$ cat config.mk
export PLATFORM = ihp-sg13g2
export DESIGN_NAME = fwd_hazard_unit_flat
export DESIGN_NICKNAME = d
export VERILOG_FILES = /design/src/rtl/fwd_hazard_unit_if.sv /design/src/rtl/fwd_hazard_unit.sv /design/src/flat_wrapper.sv
export SDC_FILE = /design/constraint.sdc
export NUM_CORES = 1
export LEC_CHECK = 0
export BUFFER_PORTS_ARGS = -buffer_cell sg13g2_buf_4
export CAP_MARGIN = 25
export CELL_PAD_IN_SITES_DETAIL_PLACEMENT = 1
export CELL_PAD_IN_SITES_GLOBAL_PLACEMENT = 2
export CORE_MARGIN = 30
export CORE_UTILIZATION = 34
export DETAILED_ROUTE_END_ITERATION = 10
export PLACE_DENSITY = 0.95
export SYNTH_ARGS = -nofsm -noshare
export SYNTH_HDL_FRONTEND = slang
export SYNTH_SLANG_ARGS = --single-unit
$ cat constraint.sdc
create_clock -name clk -period 1.8 [get_ports clk]
set_clock_uncertainty 0.1 [all_clocks]
set_input_delay 0.18 -clock clk [delete_from_list [all_inputs] [get_ports clk]]
set_output_delay 0.18 -clock clk [all_outputs]
set_load 0.02 [all_outputs]
$ cat src/rtl/fwd_hazard_unit_if.sv
// rtl/fwd_hazard_unit_if.sv - ID-side bundle between the pipeline and the forwarding/hazard unit
interface fwd_hazard_unit_if #(
    parameter int NUM_SRC    = 2,
    parameter int FWD_STAGES = 2
);
    localparam int SELW = $clog2(FWD_STAGES + 1);

    logic [31:0]             instr_ID;
    logic                    id_valid;
    logic                    id_regwen;
    logic                    id_is_load;
    logic [NUM_SRC-1:0]      id_src_used;
    logic                    stall_in;
    logic                    flush_in;
    logic [NUM_SRC*SELW-1:0] fwd_sel;
    logic                    stall_id;
    logic                    bubble_ex;

    modport master (
        output instr_ID, id_valid, id_regwen, id_is_load, id_src_used, stall_in, flush_in,
        input  fwd_sel, stall_id, bubble_ex
    );

    modport slave (
        input  instr_ID, id_valid, id_regwen, id_is_load, id_src_used, stall_in, flush_in,
        output fwd_sel, stall_id, bubble_ex
    );
endinterface

$ cat src/rtl/fwd_hazard_unit.sv
// rtl/fwd_hazard_unit.sv - Registered forward selects and load-use stall; FWD_HAZARD_STALL_CNT_EN adds stall_cnt
module fwd_hazard_unit #(
    parameter int NUM_SRC          = 2,
    parameter int FWD_STAGES       = 2,
    parameter int LOAD_READY_STAGE = 2
) (
    input  logic        clk,
    input  logic        rst_n,
`ifdef FWD_HAZARD_STALL_CNT_EN
    output logic [31:0] stall_cnt,
`endif
    fwd_hazard_unit_if.slave bus
);
    localparam int SELW = $clog2(FWD_STAGES + 1);
    localparam int SW   = NUM_SRC * SELW;

    typedef struct packed {
        logic       valid;
        logic [4:0] rd;
        logic       we;
        logic       is_load;
    } rec_t;

    rec_t          rec_q [FWD_STAGES+1];
    rec_t          rec_d [FWD_STAGES+1];
    rec_t          id_rec;
    logic [SW-1:0] fwd_sel_q;
    logic [SW-1:0] fwd_sel_d;
    logic [SW-1:0] sel_next;
    logic [4:0]    src [NUM_SRC];
    logic          load_use;
    logic          found;
    logic          stall_id;
    logic          bubble_ex;
    logic          unused_instr;

    // Opcode/funct bits play no part in hazard detection.
    assign unused_instr = ^bus.instr_ID;

    always_comb begin
        for (int s = 0; s < NUM_SRC; s++) begin
            case (s)
                0:       src[s] = bus.instr_ID[19:15];
                1:       src[s] = bus.instr_ID[24:20];
                default: src[s] = bus.instr_ID[31:27];
            endcase
        end
    end

    always_comb begin
        id_rec.valid   = 1'b1;
        id_rec.rd      = bus.instr_ID[11:7];
        id_rec.we      = bus.id_regwen && (bus.instr_ID[11:7] != 5'd0);
        id_rec.is_load = bus.id_is_load;
    end

    // Scan from EX outward; the first hit is the youngest writer and masks older ones.
    always_comb begin
        sel_next = '0;
        load_use = 1'b0;
        found    = 1'b0;
        for (int s = 0; s < NUM_SRC; s++) begin
            found = 1'b0;
            for (int k = 0; k <= FWD_STAGES; k++) begin
                if (!found && bus.id_src_used[s] && (src[s] != 5'd0) &&
                    rec_q[k].valid && rec_q[k].we && (rec_q[k].rd == src[s])) begin
                    found = 1'b1;
                    if (k < FWD_STAGES) begin
                        sel_next[s*SELW +: SELW] = SELW'(k + 1);
                    end
                    if (rec_q[k].is_load && ((k + 1) < LOAD_READY_STAGE)) begin
                        load_use = 1'b1;
                    end
                end
            end
        end
    end

    assign stall_id  = bus.id_valid && !bus.flush_in && load_use;
    assign bubble_ex = stall_id && !bus.stall_in;

    always_comb begin
        rec_d     = rec_q;
        fwd_sel_d = fwd_sel_q;
        if (!bus.stall_in) begin
            for (int k = FWD_STAGES; k > 0; k--) begin
                rec_d[k] = rec_q[k-1];
            end
            if (bus.id_valid && !stall_id && !bus.flush_in) begin
                rec_d[0] = id_rec;
            end else begin
                rec_d[0] = '0;
            end
            if (stall_id || bus.flush_in) begin
                fwd_sel_d = '0;
            end else begin
                fwd_sel_d = sel_next;
            end
        end
    end

    always_ff @(posedge clk or negedge rst_n) begin
        if (!rst_n) begin
            for (int k = 0; k <= FWD_STAGES; k++) begin
                rec_q[k] <= '0;
            end
            fwd_sel_q <= '0;
        end else begin
            for (int k = 0; k <= FWD_STAGES; k++) begin
                rec_q[k] <= rec_d[k];
            end
            fwd_sel_q <= fwd_sel_d;
        end
    end

    assign bus.fwd_sel   = fwd_sel_q;
    assign bus.stall_id  = stall_id;
    assign bus.bubble_ex = bubble_ex;

`ifdef FWD_HAZARD_STALL_CNT_EN
    logic [31:0] stall_cnt_q;
    logic [31:0] stall_cnt_d;

    always_comb begin
        stall_cnt_d = stall_cnt_q;
        if (bubble_ex && (stall_cnt_q != 32'hFFFF_FFFF)) begin
            stall_cnt_d = stall_cnt_q + 32'd1;
        end
    end

    always_ff @(posedge clk or negedge rst_n) begin
        if (!rst_n) begin
            stall_cnt_q <= '0;
        end else begin
            stall_cnt_q <= stall_cnt_d;
        end
    end

    assign stall_cnt = stall_cnt_q;
`endif
endmodule
$ cat src/flat_wrapper.sv
// flat-port wrapper written by rule: the top's interface ports become plain ports
module fwd_hazard_unit_flat 
#(
    parameter int NUM_SRC          = 2,
    parameter int FWD_STAGES       = 2,
    parameter int LOAD_READY_STAGE = 2
)
  (clk, rst_n, bus_instr_ID, bus_id_valid, bus_id_regwen, bus_id_is_load, bus_id_src_used, bus_stall_in, bus_flush_in, bus_fwd_sel, bus_stall_id, bus_bubble_ex);
  fwd_hazard_unit_if #(.NUM_SRC(NUM_SRC), .FWD_STAGES(FWD_STAGES)) bus_i ();
  input  logic clk;
  input  logic rst_n;
  input wire logic [$bits(bus_i.instr_ID)-1:0] bus_instr_ID;
  input wire logic [$bits(bus_i.id_valid)-1:0] bus_id_valid;
  input wire logic [$bits(bus_i.id_regwen)-1:0] bus_id_regwen;
  input wire logic [$bits(bus_i.id_is_load)-1:0] bus_id_is_load;
  input wire logic [$bits(bus_i.id_src_used)-1:0] bus_id_src_used;
  input wire logic [$bits(bus_i.stall_in)-1:0] bus_stall_in;
  input wire logic [$bits(bus_i.flush_in)-1:0] bus_flush_in;
  output wire logic [$bits(bus_i.fwd_sel)-1:0] bus_fwd_sel;
  output wire logic [$bits(bus_i.stall_id)-1:0] bus_stall_id;
  output wire logic [$bits(bus_i.bubble_ex)-1:0] bus_bubble_ex;
  assign bus_i.instr_ID = bus_instr_ID;
  assign bus_i.id_valid = bus_id_valid;
  assign bus_i.id_regwen = bus_id_regwen;
  assign bus_i.id_is_load = bus_id_is_load;
  assign bus_i.id_src_used = bus_id_src_used;
  assign bus_i.stall_in = bus_stall_in;
  assign bus_i.flush_in = bus_flush_in;
  assign bus_fwd_sel = bus_i.fwd_sel;
  assign bus_stall_id = bus_i.stall_id;
  assign bus_bubble_ex = bus_i.bubble_ex;
  fwd_hazard_unit #(.NUM_SRC(NUM_SRC), .FWD_STAGES(FWD_STAGES), .LOAD_READY_STAGE(LOAD_READY_STAGE)) u_core (.clk(clk), .rst_n(rst_n), .bus(bus_i));
endmodule
==> out/results.txt, run 1 <==
status: completed
Crit. Startpoint: u_core.rec_q[19]$_DFFE_PN0N_
Crit Path Category: reg -> out
WL Metal3: 1830 um
Rel. slew slack: 90.7%
R2R depth: 6
hold_ws: 0.0631 ns
post-synthesis register bit count: 19
largest family of logic cells by synthesized area: simple AND/OR/NAND/NOR gates
Internal: 0.000763 W
Mean Syn Cell Area: 16.6 um2
post-synthesis cell area: 2110 um2
Sw Ratio: 17.0%
Hold Path Class: in -> reg
pin count of the biggest net entering global routing: 9
Post-Route Setup TNS: 0 ns
Crit. path cell count: 6
Ports: 47
Post-Syn Nets: 168
WHS Endpoint: u_core.rec_q[22]$_DFFE_PN0N_
Die W: 139 um
R2R Setup Slk: 0.43 ns
CTS root buf: buf_4
# H-tree levels: 2
vias in the first global route: 1083
gpl congestion: 0.527
delay-heaviest family, CP: compound AO/OA/AOI/OAI gates
Seq pwr share: 66.9%
Starting Density: 35.6%
leading cell type in the layout, fill and taps excluded: buf_4
slowest stage cell, crit path: dfrbpq_1
Hold Vio Cnt, Final: 0
Slew Viols, Final: 0
Resized cells post-CTS: 0
Metal4 WL post-DR: 34 um
yosys warns: 1
post-synth cell types: 23
Final #Nets: 208
register area share after synthesis: 44.2%
Vias/cell: 5.84
mux cell area share after synthesis: 6.12%
detailed placer's ending HPWL: 4020 um
worst stage delay on the critical path: 0.25 ns
Die Area: 19200 um2
DRC Markers: 0
wire length on Metal2: 2740 um
sequential cell area: 931 um2
Worst setup SP type: register
top cells by area, synth: dfrbpq_1 (44%), xor2_1 (9.6%), nand2_1 (9.0%), mux2_1 (5.2%), o21ai_1 (5.2%)
min-delay src: bus_instr_ID[11]
worst skew pair latency: 0.19 ns
commonest cells after routing, fill and taps aside: buf_4 (34), nand2_1 (26), dfrbpq_1 (19)
VDD IR max: 1870 uV
diode count: 0
Logic pwr share: 12.0%
initial antenna violation count: 0
Die Y: 139 um
Worst EP arrival: 1.25 ns
crit path time final: 1.53 ns
cts hold-fix bufs: 0
clock power share: 21.1%
Worst Path Buf+Inv: 1
total congestion overflow: 0
first-pass GRT wire length: 7100 um
Pwr Density: 351 nW/um2
CTS max path bufs: 2
Worst EP required: 1.52 ns
Multi-input gate area: 1110 um2
hold path cells: 3
area grow syn2layout: 24.3%
share of cells above drive strength 1: 24.1%
CTS tree: done
final wirelength: 4610 um
Net Sw Power: 0.000156 W
final setup violation count: 0
Clock transition at path regs: 0.04 ns
Tapcells: 0
FILL cells: 432
Simple-Gate Fraction of Synth Area: 25.3%
RR Endpoint: u_core.rec_q[16]$_DFFE_PN0N_
reg-to-reg startpoint: u_core.rec_q[19]$_DFFE_PN0N_
PortBufs: 29
Final period util: 85.0%
Max Cap Viol: 0
CORE AREA: 5910 um2
final non-filler cell total: 166
GRT Overall Usage: 3.32%
Worst Path Max Fanout: 6
element type at the critical path end: primary output
Setup Buffers After CTS: 0
Post-Synthesis Cells: 127
ANT nets after route: 0
leakage power: 202 nW
Initial DRC Count: 17
routed length per placed instance: 27.8 um
complex-gate fraction of the synthesized area: 7.49%
clock sink total: 19
max-fanout violation count: 0
Inserted Clock Buffers: 5
worst path cell trace: or2_1 -> a221oi_1 -> a22oi_1 -> nor2b_2 -> and2_1 -> buf_4
via count of the routed design: 970
setup repair after global routing missed its margin: false
drt first pass iters: 4
placed insts: 160
Worst-Margin Slew: 0.233 ns
Yosys top cell area share: 44.2%
dominant cell type by area after synthesis: dfrbpq_1
fmax: 0.653 GHz
row cnt: 20
XOR/XNOR share of the synthesized area: 13.8%
[state kept, by name, indices dropped and copies added (netlist names)]
signal              cells
u_core.rec_q           15
u_core.bus.fwd_sel      4
[cell usage after synthesis]
cell and instances:
buf_8 1, nand2_1 26, nor4_1 6, xnor2_1 6, mux2_1 6, o21ai_1 12, mux2_2 1, a22oi_1 1
nor4_2 4, nand4_1 2, nor2b_1 2, a21oi_1 1, and2_1 4, nor2b_2 1, buf_1 2, a221oi_1 2
dfrbpq_1 19, nand3_1 5, or2_1 2, nand2b_1 2, nor2_1 3, xor2_1 14, inv_1 5
[cells by family after synthesis]
group / after synthesis
XOR/XNOR: 20
AO/OA/AOI/OAI: 16
buffers and inverters: 8
multiplexers: 7
flip-flops: 19
AND/OR/NAND/NOR: 57
[worst register-to-register path: cells and delay by family, from the launching register on]
kind            cells  stage delay, ns
compound gates      3            0.49
flops               1            0.25
simple gates        2            0.23
buf+inv             1            0.18
[final cells by class]
| cell class | count | share of cell area, % |
|---|---|---|
| inverters | 5 | 1.04 |
| multi-input cells | 100 | 42.4 |
| repair buffers | 36 | 18.0 |
| flip-flops and latches | 19 | 35.6 |
| clock buffers | 5 | 2.77 |
| clock inverters | 1 | 0.208 |
[how the worst max path moves through the flow]
stage               slack [ns]                           end
floorplan                 0.62                 bus_bubble_ex
global placement          0.47  u_core.rec_q[20]$_DFFE_PN0N_
detailed placement        0.44  u_core.rec_q[16]$_DFFE_PN0N_
CTS                       0.26                 bus_bubble_ex
global route              0.20                  bus_stall_id
finish                    0.27                 bus_bubble_ex
[power groups by stage]
stage / combinational (W) / clock (W) / sequential, W
global route: 0.000119 / 0.000216 / 0.000616
finish: 0.000110 / 0.000194 / 0.000615
CTS: 0.000111 / 0.000202 / 0.000615
detailed placement: 0.000110 / 0 / 0.000621
floorplan: 0.0000556 / 0 / 0.000616
global placement: 0.000105 / 0 / 0.000621
[per-layer routing]
layer / GRT usage, % / share of wire (%)
Metal5: 0 / 0
Metal2: 8.84 / 59
Metal4: 0 / 0.74
Metal3: 4.88 / 40
[stage by stage]
stage / area (um2) / total power, W / setup slack [ns] / utilization (%)
floorplan: 2110 / 0.000672 / 0.623 / -
global placement: 2540 / 0.000725 / 0.472 / 42.9
detailed placement: 2540 / 0.000731 / 0.438 / 42.9
CTS: 2620 / 0.000927 / 0.255 / 44.3
global route: 2620 / 0.000951 / 0.198 / 44.3
finish: 2620 / 0.000919 / 0.269 / 44.3
No activity file was read; power rests on OpenSTA's default activity.
==> inputs of run 2 (changes only) <==
Settings changed: ABC_AREA set to 1, CORE_UTILIZATION 34 to 33.
==> run 2 against run 1 <==
Via count grew 0.72%; die area grew 0.56%; combinational power is 7% lower; clock-buffer cell count unchanged; critical path depth increased by 2; clock power increased by 2%; core utilization is 1.1 points lower; synthesized cell count grew 10%; wire length rose by 2.1%; critical path type unchanged.
==> out/results.txt, run 2 <==
Crit Path Category: reg -> out (unchanged)
Ports: 47 (unchanged)
most common cell in the synthesized netlist: nand2_1 (unchanged)
FILL cells: 442 (was 432)
mux cell area share after synthesis: 3.60% (was 6.12%)
Worst Path Max Fanout: 4 (was 6)
leading cell type in the layout, fill and taps excluded: buf_4 (unchanged)
post-synth cell types: 21 (was 23)
clock sink total: 19 (unchanged)
commonest cells after routing, fill and taps aside: buf_4 (34), nand2_1 (26), dfrbpq_1 (19) (unchanged)
Hold Path Class: in -> reg (unchanged)
register with the highest flop count: u_core.rec_q (unchanged)
Rel. slew slack: 91.2% (was 90.7%)
wire length on Metal2: 2600 um (was 2740 um)
Clock transition at path regs: 0.04 ns (about the same)
Final period util: 87.5% (was 85.0%)
vias in the first global route: 1117 (was 1083)
element type at the critical path end: primary output (unchanged)
Final #Nets: 221 (was 208)
worst skew pair latency: 0.19 ns (about the same)
PortBufs: 29 (unchanged)
# H-tree levels: 2 (unchanged)
first-pass GRT wire length: 7260 um (was 7100 um)
setup repair after global routing missed its margin: false (unchanged)
ys flop type: dfrbpq_1 (unchanged)
most used cell, CP: nand3_1
GRT Overall Usage: 3.43% (was 3.32%)
post-synthesis cell area: 2060 um2 (was 2110 um2)
dominant cell type by area after synthesis: dfrbpq_1 (unchanged)
slowest stage cell, crit path: dfrbpq_1 (unchanged)
WL Metal3: 2100 um (was 1830 um)
max FFs per register: 15 (unchanged)
CTS tree: done (unchanged)
R2R depth: 9 (was 6)
Crit. Startpoint: u_core.rec_q[19]$_DFFE_PN0N_ (unchanged)
Mean Syn Cell Area: 14.7 um2 (was 16.6 um2)
row cnt: 20 (unchanged)
Tapcells: 0 (unchanged)
Pwr Density: 355 nW/um2 (was 351 nW/um2)
Die Y: 139 um (about the same)
Yosys top cell area share: 45.1% (was 44.2%)
Worst EP required: 1.52 ns (about the same)
CTS max path bufs: 2 (unchanged)
Inserted Clock Buffers: 5 (unchanged)
placed cell area: 2480 um2 (was 2540 um2)
Hold Vio Cnt, Final: 0 (unchanged)
Max Cap Viol: 0 (unchanged)
Post-Route Setup TNS: 0 ns (unchanged)
register area share after synthesis: 45.1% (was 44.2%)
drt first pass iters: 3 (was 4)
final core utilization: 43.2% (was 44.3%)
Worst setup SP type: register (unchanged)
post-synthesis register bit count: 19 (unchanged)
min-delay src: bus_stall_in (was bus_instr_ID[11])
hold path cells: 2 (was 3)
Post-Syn Nets: 181 (was 168)
fmax: 0.635 GHz (was 0.653 GHz)
via count of the routed design: 977 (was 970)
ANT nets after route: 0 (unchanged)
pin count of the biggest net entering global routing: 9 (unchanged)
Worst-Margin Slew: 0.222 ns (was 0.233 ns)
top cells by area, synth: dfrbpq_1 (45%), nand2_1 (9.1%), xnor2_1 (7.0%), o21ai_1 (5.7%), nor2_1 (4.9%) (was dfrbpq_1 (44%), xor2_1 (9.6%), nand2_1 (9.0%), mux2_1 (5.2%), o21ai_1 (5.2%))
total congestion overflow: 0 (unchanged)
status: completed (unchanged)
Die Area: 19300 um2 (was 19200 um2)
Metal4 WL post-DR: 3 um (was 34 um)
area grow syn2layout: 24.4% (was 24.3%)
crit path time final: 1.57 ns (was 1.53 ns)
design area: 2570 um2 (was 2620 um2)
leakage power: 205 nW (was 202 nW)
share of cells above drive strength 1: 22.9% (was 24.1%)
diode count: 0 (unchanged)
reg-to-reg startpoint: u_core.rec_q[19]$_DFFE_PN0N_ (unchanged)
Slew Viols, Final: 0 (unchanged)
DRC Markers: 0 (unchanged)
Simple-Gate Fraction of Synth Area: 26.5% (was 25.3%)
CTS root buf: buf_4 (unchanged)
R2R Setup Slk: 0.47 ns (was 0.43 ns)
initial antenna violation count: 0 (unchanged)
Starting Density: 34.7% (was 35.6%)
RR Endpoint: u_core.bus.fwd_sel[1]$_DFFE_PN0N_ (was u_core.rec_q[16]$_DFFE_PN0N_)
Initial DRC Count: 27 (was 17)
XOR/XNOR share of the synthesized area: 12.0% (was 13.8%)
Post-Synthesis Cells: 140 (was 127)
complex-gate fraction of the synthesized area: 6.15% (was 7.49%)
Die W: 139 um (about the same)
gpl congestion: 0.520 (was 0.527)
worst path cell trace: xnor2_1 -> nand2_1 -> nor2_2 -> nand3_1 -> nand2_2 -> nand3_1 -> nor2_1 -> buf_4 (was or2_1 -> a221oi_1 -> a22oi_1 -> nor2b_2 -> and2_1 -> buf_4)
most common library cells after synthesis: nand2_1 (26), dfrbpq_1 (19), inv_1 (15) (was nand2_1 (26), dfrbpq_1 (19), xor2_1 (14))
VDD IR max: 6310 uV (was 1870 uV)
CORE AREA: 5950 um2 (was 5910 um2)
largest family of logic cells by synthesized area: simple AND/OR/NAND/NOR gates (unchanged)
max-fanout violation count: 0 (unchanged)
WHS Endpoint: u_core.rec_q[15]$_DFFE_PN0N_ (was u_core.rec_q[22]$_DFFE_PN0N_)
worst stage delay on the critical path: 0.23 ns (was 0.25 ns)
final setup violation count: 0 (unchanged)
detailed placer's ending HPWL: 4110 um (was 4020 um)
routed length per placed instance: 26.3 um (was 27.8 um)
Worst EP arrival: 1.29 ns (was 1.25 ns)
final wirelength: 4710 um (was 4610 um)
Vias/cell: 5.46 (was 5.84)
yosys warns: 1 (unchanged)
==> run 2: repair_timing <==
item	CTS	global route
setup buffers	0	2
gates resized for setup	0	0
hold buffers	0	0
endpoints found under the setup margin	0	1
==> run 2: logic make-up after synthesis <==
kind of cell | count (synthesis)
AO/OA/AOI/OAI | 14
XOR/XNOR | 17
buffers and inverters | 19
flip-flops | 19
multiplexers | 4
AND/OR/NAND/NOR | 67
==> run 2: how the worst max path moves through the flow <==
stage                    endpoint  slack (ns)
detailed placement  bus_bubble_ex        0.33
CTS                 bus_bubble_ex        0.11
global placement    bus_bubble_ex        0.38
floorplan           bus_bubble_ex        0.57
finish              bus_bubble_ex        0.23
global route        bus_bubble_ex        0.08
==> run 2: final cells by class <==
type | instances | area, um2 | area share [%]
clock inverter | 1 | 5.44 | 0.212
sequential | 19 | 931 | 36.2
multi-input combinational | 102 | 996 | 38.8
clock buffer | 5 | 72.6 | 2.82
inverter | 16 | 92.5 | 3.60
timing repair buffer | 36 | 472 | 18.4
==> run 2: metal layers <==
| layer | vias up | track usage [%] | part of all wire (%) |
|---|---|---|---|
| Metal4 | 0 | 0 | 0.064 |
| Metal1 | 540 | - | - |
| Metal5 | - | 0 | 0 |
| Metal3 | 2 | 5.42 | 45 |
| Metal2 | 435 | 8.65 | 55 |
==> run 2: where the power goes <==
part           total (W)  switching [W]  internal, W
Clock           0.000198      0.0000939     0.000104
Combinational   0.000102      0.0000462    0.0000555
Sequential      0.000612      0.0000140     0.000598
Total           0.000911       0.000154     0.000757
==> run 2: through the flow <==
| stage | instances | power, W | hold WS, ns | worst slack [ns] |
|---|---|---|---|---|
| final | 179 | 0.000911 | 0.0602 | 0.225 |
| after global routing | 179 | 0.000946 | 0.0592 | 0.0818 |
| after CTS | 177 | 0.000919 | 0.0592 | 0.114 |
| after detailed placement | 171 | 0.000722 | 0.189 | 0.327 |
| after global placement | 171 | 0.000716 | 0.176 | 0.377 |
| after floorplan | 140 | 0.000670 | 0.163 | 0.567 |
==> run 2: critical path: cells and delay by family (launching register included) <==
kind / cells / cell delay (ns)
XOR/XNOR: 1 / 0.12
buffers and inverters: 1 / 0.12
flip-flops: 1 / 0.23
AND/OR/NAND/NOR: 6 / 0.64
==> inputs of run 3 (changes only) <==
Settings changed: PLACE_DENSITY 0.95 to unset, PLACE_DENSITY_LB_ADDON set to 0.1.
==> run 3 against run 2 <==
Core utilization decreased by 0.12 points; combinational power about the same; design area decreased by 0.28%; global-route usage decreased by 0.087 points; non-clock buffer count decreased by 1; sequential share of layout area increased by 0.10 points; critical path type unchanged; largest power group unchanged.
==> out/results.txt, run 3 (synthesis results as in run 2) <==
CTS tree: done (unchanged)
Inserted Clock Buffers: 5 (unchanged)
setup repair after global routing missed its margin: false (unchanged)
ANT nets after route: 0 (unchanged)
leading cell type in the layout, fill and taps excluded: buf_4 (unchanged)
drt first pass iters: 2 (was 3)
Tapcells: 0 (unchanged)
fmax: 0.661 GHz (was 0.635 GHz)
# H-tree levels: 2 (unchanged)
GRT Overall Usage: 3.34% (was 3.43%)
register with the highest flop count: u_core.rec_q (unchanged)
Die Y: 139 um (unchanged)
via count of the routed design: 931 (was 977)
pin count of the biggest net entering global routing: 9 (unchanged)
Ports: 47 (unchanged)
element type at the critical path end: primary output (unchanged)
Clock transition at path regs: 0.04 ns (about the same)
final wirelength: 4380 um (was 4710 um)
Crit Path Category: reg -> out (unchanged)
share of cells above drive strength 1: 23.0% (was 22.9%)
Worst setup SP type: register (unchanged)
status: completed (unchanged)
Setup Buffers After CTS: 0 (unchanged)
Worst EP required: 1.52 ns (about the same)
Worst Path Max Fanout: 5 (was 4)
max-fanout violation count: 0 (unchanged)
leakage power: 211 nW (was 205 nW)
Max Cap Viol: 0 (unchanged)
vias in the first global route: 1098 (was 1117)
row cnt: 20 (unchanged)
gpl congestion: 0.489 (was 0.520)
first-pass GRT wire length: 7070 um (was 7260 um)
DRC Markers: 0 (unchanged)
power after layout: 0.000909 W (was 0.000911 W)
max FFs per register: 15 (unchanged)
Hold Path Class: in -> reg (unchanged)
total congestion overflow: 0 (unchanged)
Die Area: 19300 um2 (unchanged)
cts hold-fix bufs: 0 (unchanged)
CTS root buf: buf_4 (unchanged)
final setup violation count: 0 (unchanged)
Starting Density: 34.7% (unchanged)
Die W: 139 um (unchanged)
Post-Route Setup TNS: 0 ns (unchanged)
routed length per placed instance: 24.6 um (was 26.3 um)
Hold Vio Cnt, Final: 0 (unchanged)
Pwr Density: 355 nW/um2 (about the same)
Rel. slew slack: 91.1% (was 91.2%)
Final #Nets: 220 (was 221)
initial antenna violation count: 0 (unchanged)
worst skew pair latency: 0.19 ns (about the same)
Worst EP arrival: 1.23 ns (was 1.29 ns)
Initial DRC Count: 33 (was 27)
clock sink total: 19 (unchanged)
hold_ws: 0.0667 ns (was 0.0602 ns)
Final period util: 84.0% (was 87.5%)
commonest cells after routing, fill and taps aside: buf_4 (34), nand2_1 (26), dfrbpq_1 (19) (unchanged)
area grow syn2layout: 24.1% (was 24.4%)
detailed placer's ending HPWL: 3870 um (was 4110 um)
Worst-Margin Slew: 0.223 ns (was 0.222 ns)
Resized cells post-CTS: 0 (unchanged)
crit path time final: 1.51 ns (was 1.57 ns)
VDD IR max: 4510 uV (was 6310 uV)
CORE AREA: 5950 um2 (unchanged)
Slew Viols, Final: 0 (unchanged)
diode count: 0 (unchanged)
CTS max path bufs: 2 (unchanged)
Vias/cell: 5.23 (was 5.46)
PortBufs: 29 (unchanged)
==> run 3: cell count changes in the layout (fill, tap and decap cells not counted) <==
cell   change
buf_1      -1
==> run 3: critical path, cell delays in order (launching register included) <==
cell and delay [ns]:
dfrbpq_1 0.24, xnor2_1 0.12, nand2_1 0.07, nor2_1 0.07
nand3_1 0.15, nand2_2 0.06, nand3_1 0.13, nor2_1 0.09
buf_4 0.12
==> run 3: report_power, final <==
group | total, W | internal, W | switching (W)
registers | 0.000612 | 0.000598 | 0.0000137
logic | 0.000101 | 0.0000554 | 0.0000452
clock network | 0.000197 | 0.000104 | 0.0000928
==> run 3: final cells by class <==
type | count | area, um2
clock buffer | 5 | 72.6
clock inverter | 1 | 5.44
fill | 432 | 3390
inverter | 16 | 92.5
multi-input combinational | 102 | 996
sequential | 19 | 931
timing repair buffer | 35 | 464
==> run 3: metrics by stage <==
stage	std cells	instance area, um2	worst slack, ns	util [%]
5_1_grt	178	2560	0.0926	43.0
4_1_cts	178	2560	0.219	43.0
6_report	178	2560	0.288	43.0
3_5_place_dp	172	2480	0.430	41.7
2_1_floorplan	140	2060	0.567	-
3_3_place_gp	172	2480	0.433	41.7
==> run 3: metal layers <==
metal	share of wire (%)	global-route usage (%)	vias to the layer above	wire [um]
Metal1	-	-	533	-
Metal5	0	0	-	0
Metal3	43	5.26	2	1900
Metal4	0.30	0	0	13
Metal2	56	8.46	396	2470
==> run 3: path summary, 6_finish.rpt <==
kind                                         startpoint                                 to  slack, ns  cells after the start
max                        u_core.rec_q[20]$_DFFE_PN0N_                      bus_bubble_ex       0.29                      8
max reg2reg                u_core.rec_q[20]$_DFFE_PN0N_  u_core.bus.fwd_sel[3]$_DFFE_PN0N_       0.52                      9
min                                      bus_id_is_load       u_core.rec_q[16]$_DFFE_PN0N_       0.07                      3
max in group asynchronous                         rst_n       u_core.rec_q[10]$_DFFE_PN0N_       1.22                      2
min reg2reg                u_core.rec_q[15]$_DFFE_PN0N_       u_core.rec_q[15]$_DFFE_PN0N_       0.19                      2
min in group asynchronous                         rst_n  u_core.bus.fwd_sel[2]$_DFFE_PN0N_       0.09                      1
